## config.mk

```make
export PLATFORM = asap7
export DESIGN_NAME = mem_port_arbiter_flat
export DESIGN_NICKNAME = d
export VERILOG_FILES = /design/src/rtl/mem_port_arbiter_pkg.sv /design/src/rtl/mem_port_arbiter_if.sv /design/src/rtl/mem_port_arbiter_resp_pipe.sv /design/src/rtl/mem_port_arbiter.sv /design/src/flat_wrapper.sv
export SDC_FILE = /design/constraint.sdc
export NUM_CORES = 1
export LEC_CHECK = 0
export BUFFER_PORTS_ARGS = -buffer_cell BUFx2_ASAP7_75t_R
export CAP_MARGIN = 20
export CORE_AREA = 1 1 9.4 10.4
export CORNER = BC
export CTS_BUF_LIST = BUFx8_ASAP7_75t_R
export CTS_CLUSTER_DIAMETER = 5
export DETAILED_ROUTE_END_ITERATION = 7
export DIE_AREA = 0 0 10.4 11.4
export HOLD_SLACK_MARGIN = 12.0
export PLACE_DENSITY = 0.9
export SETUP_SLACK_MARGIN = 5.0
export SLEW_MARGIN = 30
export SYNTH_ARGS = -nofsm -noshare
export SYNTH_HDL_FRONTEND = slang
export SYNTH_HIERARCHICAL = 1
export SYNTH_MINIMUM_KEEP_SIZE = 0
export SYNTH_SLANG_ARGS = --single-unit
export TNS_END_PERCENT = 50
```

## constraint.sdc

```tcl
# times in ps, capacitances in fF
create_clock -name clk -period 170 [get_ports clk]
set_clock_uncertainty 10 [all_clocks]
set_input_delay 25.5 -clock clk [delete_from_list [all_inputs] [get_ports clk]]
set_output_delay 25.5 -clock clk [all_outputs]
set_load 1 [all_outputs]
```

## src/rtl/mem_port_arbiter_pkg.sv

```systemverilog
// Shared types for the unified-memory arbiter: response ownership and
// the per-stage record carried by the response pipe.
package mem_arb_pkg;

    typedef enum logic {
        OWN_IF = 1'b0,
        OWN_LS = 1'b1
    } owner_e;

    typedef struct packed {
        logic   vld;
        owner_e owner;
        logic   is_read;
    } resp_slot_t;

    localparam resp_slot_t SLOT_EMPTY = '{vld: 1'b0, owner: OWN_IF, is_read: 1'b0};

    // A slot produces read data only for the requester that issued it.
    function automatic logic slot_hits(resp_slot_t s, owner_e o);
        return s.vld && s.is_read && (s.owner == o);
    endfunction

endpackage

```

## src/rtl/mem_port_arbiter_if.sv

```systemverilog
// Bundles the IF, LS and memory-side signals of the arbiter.
// slave = arbiter view; master = requesters plus memory macro view.
interface mem_port_arbiter_if #(
    parameter int ADDR_W = 32,
    parameter int DATA_W = 32
);
    localparam int BE_W = DATA_W / 8;

    // Handshake: req acts as valid, gnt as same-cycle ready. A transfer
    // happens in a cycle where req && gnt; until then the requester keeps
    // req high and every request field stable. Read data comes back later
    // as a one-cycle rvalid pulse and is never back-pressured.
    logic              if_req;
    logic [ADDR_W-1:0] if_addr;
    logic              if_gnt;
    logic              if_rvalid;
    logic [DATA_W-1:0] if_rdata;

    logic              ls_req;
    logic              ls_we;
    logic [BE_W-1:0]   ls_be;
    logic [ADDR_W-1:0] ls_addr;
    logic [DATA_W-1:0] ls_wdata;
    logic              ls_gnt;
    logic              ls_rvalid;
    logic [DATA_W-1:0] ls_rdata;

    logic              mem_req;
    logic              mem_we;
    logic [BE_W-1:0]   mem_be;
    logic [ADDR_W-1:0] mem_addr;
    logic [DATA_W-1:0] mem_wdata;
    logic [DATA_W-1:0] mem_rdata;

    modport slave (
        input  if_req, if_addr,
        input  ls_req, ls_we, ls_be, ls_addr, ls_wdata,
        input  mem_rdata,
        output if_gnt, if_rvalid, if_rdata,
        output ls_gnt, ls_rvalid, ls_rdata,
        output mem_req, mem_we, mem_be, mem_addr, mem_wdata
    );

    modport master (
        output if_req, if_addr,
        output ls_req, ls_we, ls_be, ls_addr, ls_wdata,
        output mem_rdata,
        input  if_gnt, if_rvalid, if_rdata,
        input  ls_gnt, ls_rvalid, ls_rdata,
        input  mem_req, mem_we, mem_be, mem_addr, mem_wdata
    );

endinterface

```

## src/rtl/mem_port_arbiter_resp_pipe.sv

```systemverilog
// Fixed-depth shift register of response slots; its tail lines up with
// the memory's read data DEPTH cycles after the access was issued.
module mem_resp_pipe
    import mem_arb_pkg::*;
#(
    parameter int DEPTH = 1
) (
    input  logic       clk,
    input  logic       rst,
    input  resp_slot_t slot_in,
    output resp_slot_t slot_out
);

    resp_slot_t stages [DEPTH];

    always_ff @(posedge clk) begin
        if (rst) begin
            for (int i = 0; i < DEPTH; i++) begin
                stages[i] <= SLOT_EMPTY;
            end
        end else begin
            stages[0] <= slot_in;
            for (int i = 1; i < DEPTH; i++) begin
                stages[i] <= stages[i-1];
            end
        end
    end

    assign slot_out = stages[DEPTH-1];

endmodule

```

## src/rtl/mem_port_arbiter.sv

```systemverilog
// Shares one single-ported memory between instruction fetch and the
// load/store unit: LS priority, IF starvation guard, read-data routing.
module mem_port_arbiter
    import mem_arb_pkg::*;
#(
    parameter int ADDR_W     = 32,
    parameter int DATA_W     = 32,
    parameter int MEM_LAT    = 1,
    parameter int STARVE_MAX = 4
) (
    input logic               clk,
    input logic               rst,
    mem_port_arbiter_if.slave bus
);

    localparam int BE_W  = DATA_W / 8;
    localparam int CNT_W = $clog2(STARVE_MAX + 1);
    localparam logic [CNT_W-1:0] CNT_MAX = CNT_W'(STARVE_MAX);

    logic [CNT_W-1:0]  starve_cnt;
    logic              if_win;
    logic              ls_win;
    logic              req_mux;
    logic              we_mux;
    logic [BE_W-1:0]   be_mux;
    logic [ADDR_W-1:0] addr_mux;
    logic [DATA_W-1:0] wdata_mux;
    resp_slot_t        slot_in;
    resp_slot_t        slot_tail;
    logic              if_hit;
    logic              ls_hit;

    // LS wins a collision unless IF has already lost STARVE_MAX in a row.
    always_comb begin
        if_win = 1'b0;
        ls_win = 1'b0;
        if (!rst) begin
            if (bus.ls_req && !(bus.if_req && starve_cnt == CNT_MAX)) begin
                ls_win = 1'b1;
            end else if (bus.if_req) begin
                if_win = 1'b1;
            end
        end
    end

    always_ff @(posedge clk) begin
        if (rst) begin
            starve_cnt <= '0;
        end else if (!bus.if_req || if_win) begin
            starve_cnt <= '0;
        end else if (ls_win && starve_cnt != CNT_MAX) begin
            starve_cnt <= starve_cnt + 1'b1;
        end
    end

    always_comb begin
        req_mux   = 1'b0;
        we_mux    = 1'b0;
        be_mux    = '0;
        addr_mux  = '0;
        wdata_mux = '0;
        if (ls_win) begin
            req_mux   = 1'b1;
            we_mux    = bus.ls_we;
            be_mux    = bus.ls_we ? bus.ls_be : '1;
            addr_mux  = bus.ls_addr;
            wdata_mux = bus.ls_wdata;
        end else if (if_win) begin
            req_mux  = 1'b1;
            be_mux   = '1;
            addr_mux = bus.if_addr;
        end
    end

    assign bus.if_gnt    = if_win;
    assign bus.ls_gnt    = ls_win;
    assign bus.mem_req   = req_mux;
    assign bus.mem_we    = we_mux;
    assign bus.mem_be    = be_mux;
    assign bus.mem_addr  = addr_mux;
    assign bus.mem_wdata = wdata_mux;

    always_comb begin
        slot_in         = SLOT_EMPTY;
        slot_in.vld     = if_win | ls_win;
        slot_in.owner   = ls_win ? OWN_LS : OWN_IF;
        slot_in.is_read = if_win | (ls_win & ~bus.ls_we);
    end

    mem_resp_pipe #(
        .DEPTH (MEM_LAT)
    ) u_resp_pipe (
        .clk      (clk),
        .rst      (rst),
        .slot_in  (slot_in),
        .slot_out (slot_tail)
    );

    // Gating with rst keeps a read that would land in the reset cycle silent.
    assign if_hit = !rst && slot_hits(slot_tail, OWN_IF);
    assign ls_hit = !rst && slot_hits(slot_tail, OWN_LS);

    assign bus.if_rvalid = if_hit;
    assign bus.if_rdata  = if_hit ? bus.mem_rdata : '0;
    assign bus.ls_rvalid = ls_hit;
    assign bus.ls_rdata  = ls_hit ? bus.mem_rdata : '0;

    if_req_held : assert property (@(posedge clk) disable iff (rst)
        (bus.if_req && !bus.if_gnt) |=> bus.if_req);
    ls_req_held : assert property (@(posedge clk) disable iff (rst)
        (bus.ls_req && !bus.ls_gnt) |=> bus.ls_req);

endmodule

```

## src/flat_wrapper.sv

```systemverilog
// flat-port wrapper written by rule: the top's interface ports become plain ports
module mem_port_arbiter_flat import mem_arb_pkg::*;
#(
    parameter int ADDR_W     = 32,
    parameter int DATA_W     = 32,
    parameter int MEM_LAT    = 1,
    parameter int STARVE_MAX = 4
)
  (clk, rst, bus_if_req, bus_if_addr, bus_ls_req, bus_ls_we, bus_ls_be, bus_ls_addr, bus_ls_wdata, bus_mem_rdata, bus_if_gnt, bus_if_rvalid, bus_if_rdata, bus_ls_gnt, bus_ls_rvalid, bus_ls_rdata, bus_mem_req, bus_mem_we, bus_mem_be, bus_mem_addr, bus_mem_wdata);
  mem_port_arbiter_if #(.ADDR_W(ADDR_W), .DATA_W(DATA_W)) bus_i ();
  input logic clk;
  input logic rst;
  input wire logic [$bits(bus_i.if_req)-1:0] bus_if_req;
  input wire logic [$bits(bus_i.if_addr)-1:0] bus_if_addr;
  input wire logic [$bits(bus_i.ls_req)-1:0] bus_ls_req;
  input wire logic [$bits(bus_i.ls_we)-1:0] bus_ls_we;
  input wire logic [$bits(bus_i.ls_be)-1:0] bus_ls_be;
  input wire logic [$bits(bus_i.ls_addr)-1:0] bus_ls_addr;
  input wire logic [$bits(bus_i.ls_wdata)-1:0] bus_ls_wdata;
  input wire logic [$bits(bus_i.mem_rdata)-1:0] bus_mem_rdata;
  output wire logic [$bits(bus_i.if_gnt)-1:0] bus_if_gnt;
  output wire logic [$bits(bus_i.if_rvalid)-1:0] bus_if_rvalid;
  output wire logic [$bits(bus_i.if_rdata)-1:0] bus_if_rdata;
  output wire logic [$bits(bus_i.ls_gnt)-1:0] bus_ls_gnt;
  output wire logic [$bits(bus_i.ls_rvalid)-1:0] bus_ls_rvalid;
  output wire logic [$bits(bus_i.ls_rdata)-1:0] bus_ls_rdata;
  output wire logic [$bits(bus_i.mem_req)-1:0] bus_mem_req;
  output wire logic [$bits(bus_i.mem_we)-1:0] bus_mem_we;
  output wire logic [$bits(bus_i.mem_be)-1:0] bus_mem_be;
  output wire logic [$bits(bus_i.mem_addr)-1:0] bus_mem_addr;
  output wire logic [$bits(bus_i.mem_wdata)-1:0] bus_mem_wdata;
  assign bus_i.if_req = bus_if_req;
  assign bus_i.if_addr = bus_if_addr;
  assign bus_i.ls_req = bus_ls_req;
  assign bus_i.ls_we = bus_ls_we;
  assign bus_i.ls_be = bus_ls_be;
  assign bus_i.ls_addr = bus_ls_addr;
  assign bus_i.ls_wdata = bus_ls_wdata;
  assign bus_i.mem_rdata = bus_mem_rdata;
  assign bus_if_gnt = bus_i.if_gnt;
  assign bus_if_rvalid = bus_i.if_rvalid;
  assign bus_if_rdata = bus_i.if_rdata;
  assign bus_ls_gnt = bus_i.ls_gnt;
  assign bus_ls_rvalid = bus_i.ls_rvalid;
  assign bus_ls_rdata = bus_i.ls_rdata;
  assign bus_mem_req = bus_i.mem_req;
  assign bus_mem_we = bus_i.mem_we;
  assign bus_mem_be = bus_i.mem_be;
  assign bus_mem_addr = bus_i.mem_addr;
  assign bus_mem_wdata = bus_i.mem_wdata;
  mem_port_arbiter #(.ADDR_W(ADDR_W), .DATA_W(DATA_W), .MEM_LAT(MEM_LAT), .STARVE_MAX(STARVE_MAX)) u_core (.clk(clk), .rst(rst), .bus(bus_i));
endmodule
```

==> summary.md, run 1 <==
| Metric | Value |
|---|---|
| Number of global-route vias before repair | `3,485` |
| Net switching power | `101 µW` |
| Die Y | `11.4 µm` |
| Final hold vios | `0` |
| CP max stage cell | `DFFHQNx2` |
| Crit start category | `register` |
| Internal power | `274 µW` |
| Share of the synthesized area in the top cell type | `28.4%` |
| Worst Path Buf+Inv | `3` |
| Cts bufs inserted | `3` |
| Status | `finished, violations left` |
| Reg2Reg Depth | `6` |
| Die area | `119 µm²` |
| Root Driver | `BUFx8` |
| Std cell rows | `34` |
| Most frequent cell after synthesis | `AND2x2` |
| Via count | `3,465` |
| GRT Util Overall | `10.4%` |
| Worst Setup End Kind | `output port` |
| Kind of critical path | `register to output port` |
| Fin nets | `617` |
| Synthesized Nets | `342` |
| Max_cap viols | `0` |
| Clock power frac | `27.9%` |
| Yosys reg bits | `6` |
| Synth cell count leaders | `AND2x2 (68), AND3x1 (33), AO33x2 (32)` |
| CTS tree | `done` |
| I/O pin count | `275` |
| Total stage count of the critical path | `5` |
| Largest family of logic cells by synthesized area | `simple AND/OR/NAND/NOR gates` |
| Failing checks | `negative setup slack` |
| Minimum clock period | `224 ps` |
| Area share of xor/xnor cells in the synthesized design | `0.764%` |
| P per Cell Area | `8350 nW/µm²` |
| Final WL | `1070 µm` |
| Synth Warn # | `34` |
| Hold Path Class | `input pin to register` |
| Largest cells by area after synthesis | `AND2x2 (28%), AO33x2 (22%), AND3x1 (14%)` |
| CORE AREA | `76.8 µm²` |
| Synthesis-to-finish area growth | `114%` |
| Share of cells above drive strength 1 | `86.8%` |
| Compound-Gate Fraction of Synth Area | `27.0%` |
| Asr flop ratio synth | `0%` |
| DR iter-0 viols | `212` |
| N_diodes | `0` |
| Slew HR | `90.0%` |
| Maximum vdd ir drop | `2.92 mV` |
| Reg power frac | `15.1%` |
| First-pass GRT wire length | `1650 µm` |
| Final ANT Viol Nets | `0` |
| Placed cells | `539` |
| RSZ-0062 raised after global routing | `yes` |
| Setup violators final | `141` |
| Post-synthesis simple-gate area fraction | `49.7%` |
| Arrival @ worst endpoint | `189 ps` |
| Avg Inst Size Synth | `0.102 µm²` |
| Static power due to leakage | `33.8 nW` |
| DRC viols | `0` |
| Register area share after synthesis | `8.34%` |
| Gate power share | `57.1%` |
| Max Clk Rate | `4.46 GHz` |
| 1st-pass router iterations | `4` |
| Die Span X | `10.4 µm` |
| Largest net degree at the start of global routing | `31` |
| Sw Ratio | `27.0%` |
| Worst-path fanout max | `15` |
| GR Overflow Total | `0` |
| Worst path cell trace | `INVx2, OR4x2, BUFx6f, AO33x2, BUFx3` |
| Pwr Total | `375 µW` |
| Synth cell types | `21` |
| Post-route setup slack | `-54.3 ps` |
| Via/cell ratio | `6.33` |
| Post-synthesis cell count | `205` |
| Post-synthesis adder-cell area fraction | `0%` |
| Worst Max-Slew Pin Slew | `32.1 ps` |
| IO Port Bufs | `274` |
| # clock sinks | `6` |
| Htree depth | `1` |
| Predominant post-synthesis flop cell | `DFFHQNx1` |
| CP delay by family, top | `flip-flops` |
| Tcrit/Tclk final | `132%` |
| Detailed Place HPWL | `894 µm` |
| Reg clk slew, reported paths | `8 ps` |
| Mapped cell area | `21.0 µm²` |
| Final Wtd Congestion | `0.581` |
| Fin. max-slew vios | `0` |
| Post-Layout Cell Count | `547` |
| Average wire per standard cell | `1.96 µm` |
| CP Data Required Time | `135 ps` |
| Starting density of the core | `27.3%` |
| Worst-Skew Late Latency | `31 ps` |
| Cell depth of the worst hold path | `3` |
| Crit-path max cell delay | `42 ps` |
| Clk buf depth | `2` |
| Yosys top cell by area | `AND2x2` |
-- final cells by class --
class / count / area [µm²]
multi-input combinational: 157 / 16.4
timing repair buffer: 300 / 23.6
fill: 400 / 32.0
clock buffer: 3 / 0.525
inverter: 12 / 0.569
clock inverter: 1 / 0.0437
sequential: 6 / 1.76
tap: 68 / 1.98
-- cells by family (layout without fill, tap and decap cells) --
group / Yosys count / in the layout
xor gates and xnor gates: 1 / 1
and+or+nand+nor: 116 / 116
AOI/OAI and AO/OA: 40 / 40
DFF: 6 / 6
buffers and inverters: 42 / 316
-- routing by layer --
metal / GRT usage [%] / wire length (µm) / share of wire (%) / vias up
M6: 0 / 0 / 0 / 0
M4: 5.72 / 155 / 14 / 166
M5: 7.97 / 134 / 13 / 0
M2: 18.8 / 309 / 29 / 1599
M3: 19.0 / 471 / 44 / 386
M1: - / - / - / 1314
M7: 0 / 0 / 0 / -
-- worst reg2reg max path, stage delays in order, from the launching register on --
cell and delay (ps):
DFFHQNx2 42, INVx2 7, OR4x2 39, BUFx6f 24, AND2x2 23, BUFx3 13
AND2x4 13
-- sequential cells by signal (all words and copies together), names as in the netlist --
register and count:
u_core/starve_cnt 3, u_core/u_resp_pipe/stages 3
-- timing repair --
item / CTS / global route
setup buffers: 1 / 0
hold buffers: 2 / 0
gates cloned: 1 / 0
hold endpoints to repair: 5 / 0
pin swaps: 10 / 1
gates resized for setup: 47 / 14
endpoints found under the setup margin: 141 / 141
-- path summary, 6_finish.rpt --
check	to	start	slack, ps
worst max-delay path	bus_mem_addr[17]	u_core/starve_cnt[1]	-54
worst min-delay path	u_core/starve_cnt[2]	bus_if_req	13
worst max register to register	u_core/u_resp_pipe/stages[0][1]	u_core/starve_cnt[1]	-7
worst min register to register	u_core/starve_cnt[0]	u_core/starve_cnt[0]	44
-- placed cells by master (no fill, tap or decap), drive strengths merged --
cell type,instances
AND2,71
AND3,33
AND4,4
AND5,1
AO21,2
AO31,1
AO32,5
AO33,32
BUF,303
DFFHQN,6
INV,13
NAND2,1
OR2,4
OR3,1
OR4,1
XOR2,1
-- per-stage QoR --
step	hold slack, ps	area (µm²)	utilization [%]	worst slack, ps	setup TNS, ps
final	12.8	44.9	58.4	-54.3	-5023
after global placement	37.6	42.9	55.8	-18.7	-1016
after CTS	12.0	44.5	58.0	-54.1	-4978
after detailed placement	38.0	42.9	55.8	-21.1	-1148
after floorplan	15.6	21.0	-	-12.1	-497
after global routing	12.4	44.9	58.4	-59.2	-5711
-- power groups by stage --
stage | Sequential (mW) | Combinational, mW | Clock, mW
after global placement | 0.0574 | 0.201 | 0
final | 0.0564 | 0.214 | 0.104
after floorplan | 0.0579 | 0.0784 | 0
after detailed placement | 0.0575 | 0.203 | 0
after CTS | 0.0564 | 0.211 | 0.105
after global routing | 0.0564 | 0.222 | 0.109
Power figures use the tool's default switching activity.
==> run 2: changes to the inputs <==
- BUFFER_PORTS_ARGS: -buffer_cell BUFx2_ASAP7_75t_R -> -buffer_cell BUFx4_ASAP7_75t_R
==> run 2 against run 1 <==
Against the previous run: the flow still finishes with violations (negative setup slack); total power is 20% higher; largest cell class unchanged; largest power group unchanged; clock power hardly changed; final cell count is 0.37% higher; combinational power is 35% higher; utilization is 12 points higher; highest routed layer unchanged.
==> summary.md, run 2 (synthesized netlist as in run 1, its figures left out) <==
| Metric | Value |
|---|---|
| Reg2Reg Depth | `7 (+1)` |
| Cts bufs inserted | `3 (unchanged)` |
| CP Data Required Time | `135 ps (about the same)` |
| RR Endpoint | `u_core/u_resp_pipe/stages[0][1]` |
| First-pass GRT wire length | `1720 µm (+4.2%)` |
| P per Cell Area | `8300 nW/µm² (-0.59%)` |
| Htree depth | `1 (unchanged)` |
| Hold Path Class | `input pin to register` |
| Max_cap viols | `0 (unchanged)` |
| Slew HR | `91.1% (+1.1 points)` |
| Failing checks | `negative setup slack` |
| Worst R2R Start | `u_core/starve_cnt[1]` |
| Kind of critical path | `register to output port` |
| Fin nets | `619 (+0.32%)` |
| I/O pin count | `275 (unchanged)` |
| Final WL | `1140 µm (+6.3%)` |
| Static power due to leakage | `44.6 nW (+32%)` |
| Maximum vdd ir drop | `4.65 mV (+59%)` |
| Max Clk Rate | `4.43 GHz (-0.60%)` |
| # clock sinks | `6 (unchanged)` |
| Die Span X | `10.4 µm (unchanged)` |
| IO Port Bufs | `274 (unchanged)` |
| 1st-pass router iterations | `4 (unchanged)` |
| DRC viols | `0 (unchanged)` |
| Via count | `3,483 (+0.52%)` |
| CORE AREA | `76.8 µm² (unchanged)` |
| Clk buf depth | `2 (unchanged)` |
| Fin. max-slew vios | `0 (unchanged)` |
| Fin util | `70.3% (+12 points)` |
| Sw Ratio | `23.3% (-3.7 points)` |
| Final hold vios | `0 (unchanged)` |
| Starting density of the core | `27.3% (unchanged)` |
| GRT Util Overall | `11.1% (+0.68 points)` |
| Worst-path fanout max | `14 (-1)` |
| Status | `finished, violations left` |
| Pwr Total | `448 µW (+20%)` |
| Final ANT Viol Nets | `0 (unchanged)` |
| Commonest non-fill, non-tap cell in the layout | `BUFx4` |
| Worst Setup EP | `bus_mem_wdata[5]` |
| CTS tree | `done` |
| Pre-CTS setup slack | `-24.3 ps (-3.25 ps)` |
| Sum Neg Setup Slack | `-5423 ps (-399 ps)` |
| Critical path startpoint | `u_core/starve_cnt[1]` |
| Number of global-route vias before repair | `3,406 (-2.3%)` |
| RSZ-0062 raised after global routing | `yes` |
| Worst R2R Setup Slack | `-10 ps (-3 ps)` |
| Setup violators final | `139 (-1.4%)` |
| Routed wl M3 | `492 µm (+4.5%)` |
| DR iter-0 viols | `165 (-22%)` |
| Std cell rows | `34 (unchanged)` |
| Net switching power | `104 µW (+3.4%)` |
| Gate power share | `64.3% (+7.2 points)` |
| Worst Max-Slew Pin Slew | `28.6 ps (-3.49 ps)` |
| Post-route setup slack | `-55.6 ps (-1.35 ps)` |
| WL M2 | `324 µm (+4.9%)` |
| Clock power frac | `23.1% (-4.8 points)` |
| Arrival @ worst endpoint | `190 ps (about the same)` |
| Internal power | `344 µW (+26%)` |
| Average wire per standard cell | `2.07 µm (+5.9%)` |
| Reg clk slew, reported paths | `7 ps (about the same)` |
| Most frequent cells in the layout | `BUFx4 (235), AND2x2 (66), BUFx6f (47)` |
| M4 wire length | `180 µm (+16%)` |
| Crit start category | `register` |
| N_diodes | `0 (unchanged)` |
| Fillcell total | `406 (+1.5%)` |
| Die Y | `11.4 µm (unchanged)` |
| Synthesis-to-finish area growth | `157%` |
| Via/cell ratio | `6.34 (+0.15%)` |
| Largest net degree at the start of global routing | `30 (-3.2%)` |
| Share of cells above drive strength 1 | `87.3% (+0.47 points)` |
| Die area | `119 µm² (unchanged)` |
| Top Registers | `u_core/starve_cnt: 3 flops, u_core/u_resp_pipe/stages: 3 flops` |
| Worst Setup End Kind | `output port` |
| Root Driver | `BUFx8` |
| Final Wtd Congestion | `0.601 (+3.5%)` |
| GR Overflow Total | `0 (unchanged)` |
| Reg power frac | `12.6% (-2.5 points)` |
| Tcrit/Tclk final | `133% (+0.79 points)` |
| Minimum clock period | `226 ps (+1.35 ps)` |
| Worst-Skew Late Latency | `31 ps (about the same)` |
| Detailed Place HPWL | `979 µm (+9.6%)` |
[run 2: through the flow]
stage	instances	cell area, µm²	hold slack (ps)
2_1_floorplan	205	21.0	15.6
3_3_place_gp	543	51.4	40.4
3_5_place_dp	543	51.4	40.6
4_1_cts	549	53.8	15.6
5_1_grt	549	54.0	16.3
6_report	549	54.0	15.7
[run 2: layer usage]
metal  GRT usage, %  part of all wire (%)  vias to the layer above
M7                0                     0                        -
M6                0                     0                        0
M5             8.04                    12                        0
M4             7.64                    16                      169
M3             20.0                    43                      384
M2             19.4                    28                     1612
M1                -                     -                     1318
[run 2: cell type report]
type / count / area (µm²) / share of cell area (%)
Multi-Input combinational cell: 157 / 16.4 / 30.4
Timing Repair Buffer: 302 / 32.7 / 60.6
Tap cell: 68 / 1.98 / 3.67
Sequential cell: 6 / 1.76 / 3.27
Clock buffer: 3 / 0.525 / 0.972
Inverter: 12 / 0.569 / 1.05
Clock inverter: 1 / 0.0437 / 0.0810
[run 2: power by group through the flow]
| stage | registers (mW) | logic (mW) | clock network, mW |
|---|---|---|---|
| 6_report | 0.0564 | 0.288 | 0.103 |
| 5_1_grt | 0.0564 | 0.297 | 0.108 |
| 4_1_cts | 0.0564 | 0.288 | 0.104 |
| 3_5_place_dp | 0.0575 | 0.270 | 0 |
| 3_3_place_gp | 0.0574 | 0.267 | 0 |
| 2_1_floorplan | 0.0579 | 0.0784 | 0 |
[run 2: timing repair]
item | 4_1_cts | 5_1_grt
hold buffers | 1 | 0
hold endpoints to repair | 3 | 0
resized for setup | 74 | 8
pin swaps | 4 | 2
cloned | 1 | 0
setup endpoints to repair | 139 | 140
setup buffers | 0 | 0
[run 2: worst min path at each step]
stage	from	to	slack [ps]	cells after the start
floorplan	bus_if_req	u_core/starve_cnt[0]	16	1
global placement	rst	u_core/u_resp_pipe/stages[0][1]	40	3
detailed placement	rst	u_core/u_resp_pipe/stages[0][1]	41	3
CTS	bus_if_req	u_core/starve_cnt[0]	16	3
global route	bus_if_req	u_core/starve_cnt[0]	16	3
finish	bus_if_req	u_core/starve_cnt[0]	16	3
[run 2: worst max-delay path: stages, from the launching register on]
cell and delay (ps):
DFFHQNx2 42, INVx2 7, OR4x2 37, BUFx6f 19, BUFx6f 17, AND3x1 15, BUFx4 18
==> run 3: changes to the inputs <==
- clock period: 170 -> 200 ps (I/O delays scaled with it)
==> run 3 against run 2 <==
Against the previous run: the run still ends with negative setup slack unresolved; via count is 1.4% higher; sequential cell count did not move; final cell count shrank 0.36%; combinational power down 14%; clock-buffer cell count did not move; non-clock buffer count decreased by 1; sequential share of layout area shrank 0.087 points; critical path depth down 1; register-to-register slack gained 22 ps; sequential power decreased by 15%; die area is the same; critical endpoint is now bus_mem_addr[17]; largest cell class unchanged.
==> summary.md, run 3 (synthesized netlist as in run 1, its figures left out) <==
| Metric | Value |
|---|---|
| Internal power | `291 µW (-15%)` |
| RSZ-0062 raised after global routing | `yes` |
| Worst Max-Slew Pin Slew | `43.3 ps (+14.7 ps)` |
| Synthesis-to-finish area growth | `162%` |
| Clk buf depth | `2 (unchanged)` |
| Pre-CTS setup slack | `-5.26 ps (+19.1 ps)` |
| Average wire per standard cell | `2.24 µm (+8.3%)` |
| Die Span X | `10.4 µm (unchanged)` |
| Top Registers | `u_core/starve_cnt: 3 flops, u_core/u_resp_pipe/stages: 3 flops` |
| Worst Setup End Kind | `output port` |
| Sw Ratio | `24.0% (+0.74 points)` |
| Reg clk slew, reported paths | `7 ps (about the same)` |
| I/O pin count | `275 (unchanged)` |
| Final hold vios | `0 (unchanged)` |
| Worst-path fanout max | `36 (+22)` |
| Detailed Place HPWL | `956 µm (-2.4%)` |
| Reg power frac | `12.5% (about the same)` |
| GR Overflow Total | `0 (unchanged)` |
| Worst-Skew Late Latency | `31 ps (about the same)` |
| Starting density of the core | `27.3% (unchanged)` |
| Final WL | `1230 µm (+7.9%)` |
| Net switching power | `92.3 µW (-12%)` |
| CORE AREA | `76.8 µm² (unchanged)` |
| Share of cells above drive strength 1 | `86.8% (-0.47 points)` |
| Crit start category | `register` |
| # clock sinks | `6 (unchanged)` |
| Gate power share | `65.0% (+0.7 points)` |
| Final Wtd Congestion | `0.586 (-2.6%)` |
| Hold slack | `13.1 ps (-2.62 ps)` |
| Status | `finished, violations left` |
| Max_cap viols | `0 (unchanged)` |
| 1st-pass router iterations | `4 (unchanged)` |
| CTS tree | `done` |
| Failing checks | `negative setup slack` |
| Post-route setup slack | `-28.4 ps (+27.2 ps)` |
| IO Port Bufs | `274 (unchanged)` |
| P per Cell Area | `6970 nW/µm² (-16%)` |
| Fin. max-slew vios | `0 (unchanged)` |
| Fin util | `71.6% (+1.3 points)` |
| Largest net degree at the start of global routing | `37 (+23%)` |
| Root Driver | `BUFx8` |
| Number of global-route vias before repair | `3,619 (+6.3%)` |
| Static power due to leakage | `46.6 nW (+4.5%)` |
| DR iter-0 viols | `144 (-13%)` |
| Most frequent cells in the layout | `BUFx4 (201), AND2x2 (60), BUFx6f (50)` |
| Setup violators final | `118 (-15%)` |
| Via count | `3,533 (+1.4%)` |
| Commonest non-fill, non-tap cell in the layout | `BUFx4` |
| Die area | `119 µm² (unchanged)` |
| Die Y | `11.4 µm (unchanged)` |
| Via/cell ratio | `6.46 (+1.8%)` |
| GRT Util Overall | `11.9% (+0.80 points)` |
| Kind of critical path | `register to output port` |
| Htree depth | `1 (unchanged)` |
| First-pass GRT wire length | `1840 µm (+6.8%)` |
| Arrival @ worst endpoint | `188 ps (-2 ps)` |
| Maximum vdd ir drop | `3.00 mV (-35%)` |
| Tcrit/Tclk final | `114%` |
| DRC viols | `0 (unchanged)` |
| Std cell rows | `34 (unchanged)` |
| Slew HR | `86.5% (-4.6 points)` |
| Max Clk Rate | `4.38 GHz` |
| Clock power frac | `22.5% (-0.6 points)` |
| CP Data Required Time | `160 ps (+25 ps)` |
| Minimum clock period | `228 ps` |
| Hold Path Class | `input pin to register` |
| N_diodes | `0 (unchanged)` |
| Fin nets | `618 (-0.16%)` |
| Final ANT Viol Nets | `0 (unchanged)` |
| Cts bufs inserted | `3 (unchanged)` |
## run 3: cell count changes in the layout (fill, tap and decap cells not counted), moves of 3 or more
cell | previous run | this run
AND2x2 | 66 | 60
AND2x4 | 5 | 11
BUFx3 | 14 | 10
BUFx4 | 235 | 201
BUFx4f | 5 | 37
BUFx6f | 47 | 50
## run 3: worst paths after layout
kind | cells past startpoint | to | slack [ps] | startpoint
setup / recovery | 5 | bus_mem_addr[17] | -28 | u_core/starve_cnt[1]
hold reg to reg | 2 | u_core/starve_cnt[0] | 45 | u_core/starve_cnt[0]
setup reg to reg | 8 | u_core/u_resp_pipe/stages[0][0] | 12 | u_core/starve_cnt[1]
hold / removal | 3 | u_core/u_resp_pipe/stages[0][1] | 13 | rst
## run 3: layout make-up
| type | count | area [µm²] |
|---|---|---|
| fill | 347 | 21.8 |
| sequential | 6 | 1.75 |
| tap | 68 | 1.98 |
| clock buffer | 3 | 0.525 |
| timing repair buffer | 301 | 33.5 |
| inverter | 12 | 0.569 |
| multi-input combinational | 157 | 16.7 |
## run 3: power groups by stage
| stage | registers (mW) | logic [mW] | clock network [mW] |
|---|---|---|---|
| after floorplan | 0.0492 | 0.0667 | 0 |
| after global placement | 0.0488 | 0.224 | 0 |
| after detailed placement | 0.0488 | 0.226 | 0 |
| after CTS | 0.0480 | 0.246 | 0.0860 |
| after global routing | 0.0480 | 0.257 | 0.0885 |
| final | 0.0480 | 0.249 | 0.0864 |
## run 3: critical path, stage by stage, from the launching register on
cell	delay, ps
DFFHQNx1	40
INVx2	7
OR4x1	30
BUFx10	24
AO33x2	31
BUFx4	19
## run 3: what timing repair did
action	in CTS	in global routing
setup buffers	3	2
pin swaps	10	17
endpoints found under the hold margin	3	0
endpoints found under the setup margin	136	137
hold buffers	1	0
cloned	2	3
gates resized for setup	113	26
## run 3: stage by stage
step / total power, mW / cells / cell area, µm² / TNS (ps)
2_1_floorplan: 0.116 / 205 / 21.0 / 0
3_3_place_gp: 0.273 / 533 / 50.4 / -131
3_5_place_dp: 0.275 / 533 / 50.4 / -144
4_1_cts: 0.380 / 542 / 53.7 / -1582
5_1_grt: 0.394 / 547 / 55.0 / -2424
6_report: 0.384 / 547 / 55.0 / -1739
## run 3: per-layer routing
metal	track usage [%]	share of wire, %	routed length, µm
M5	9.55	13	163
M7	0	0	0
M4	7.47	15	181
M6	0	0	0
M3	21.7	43	534
M2	20.4	28	348
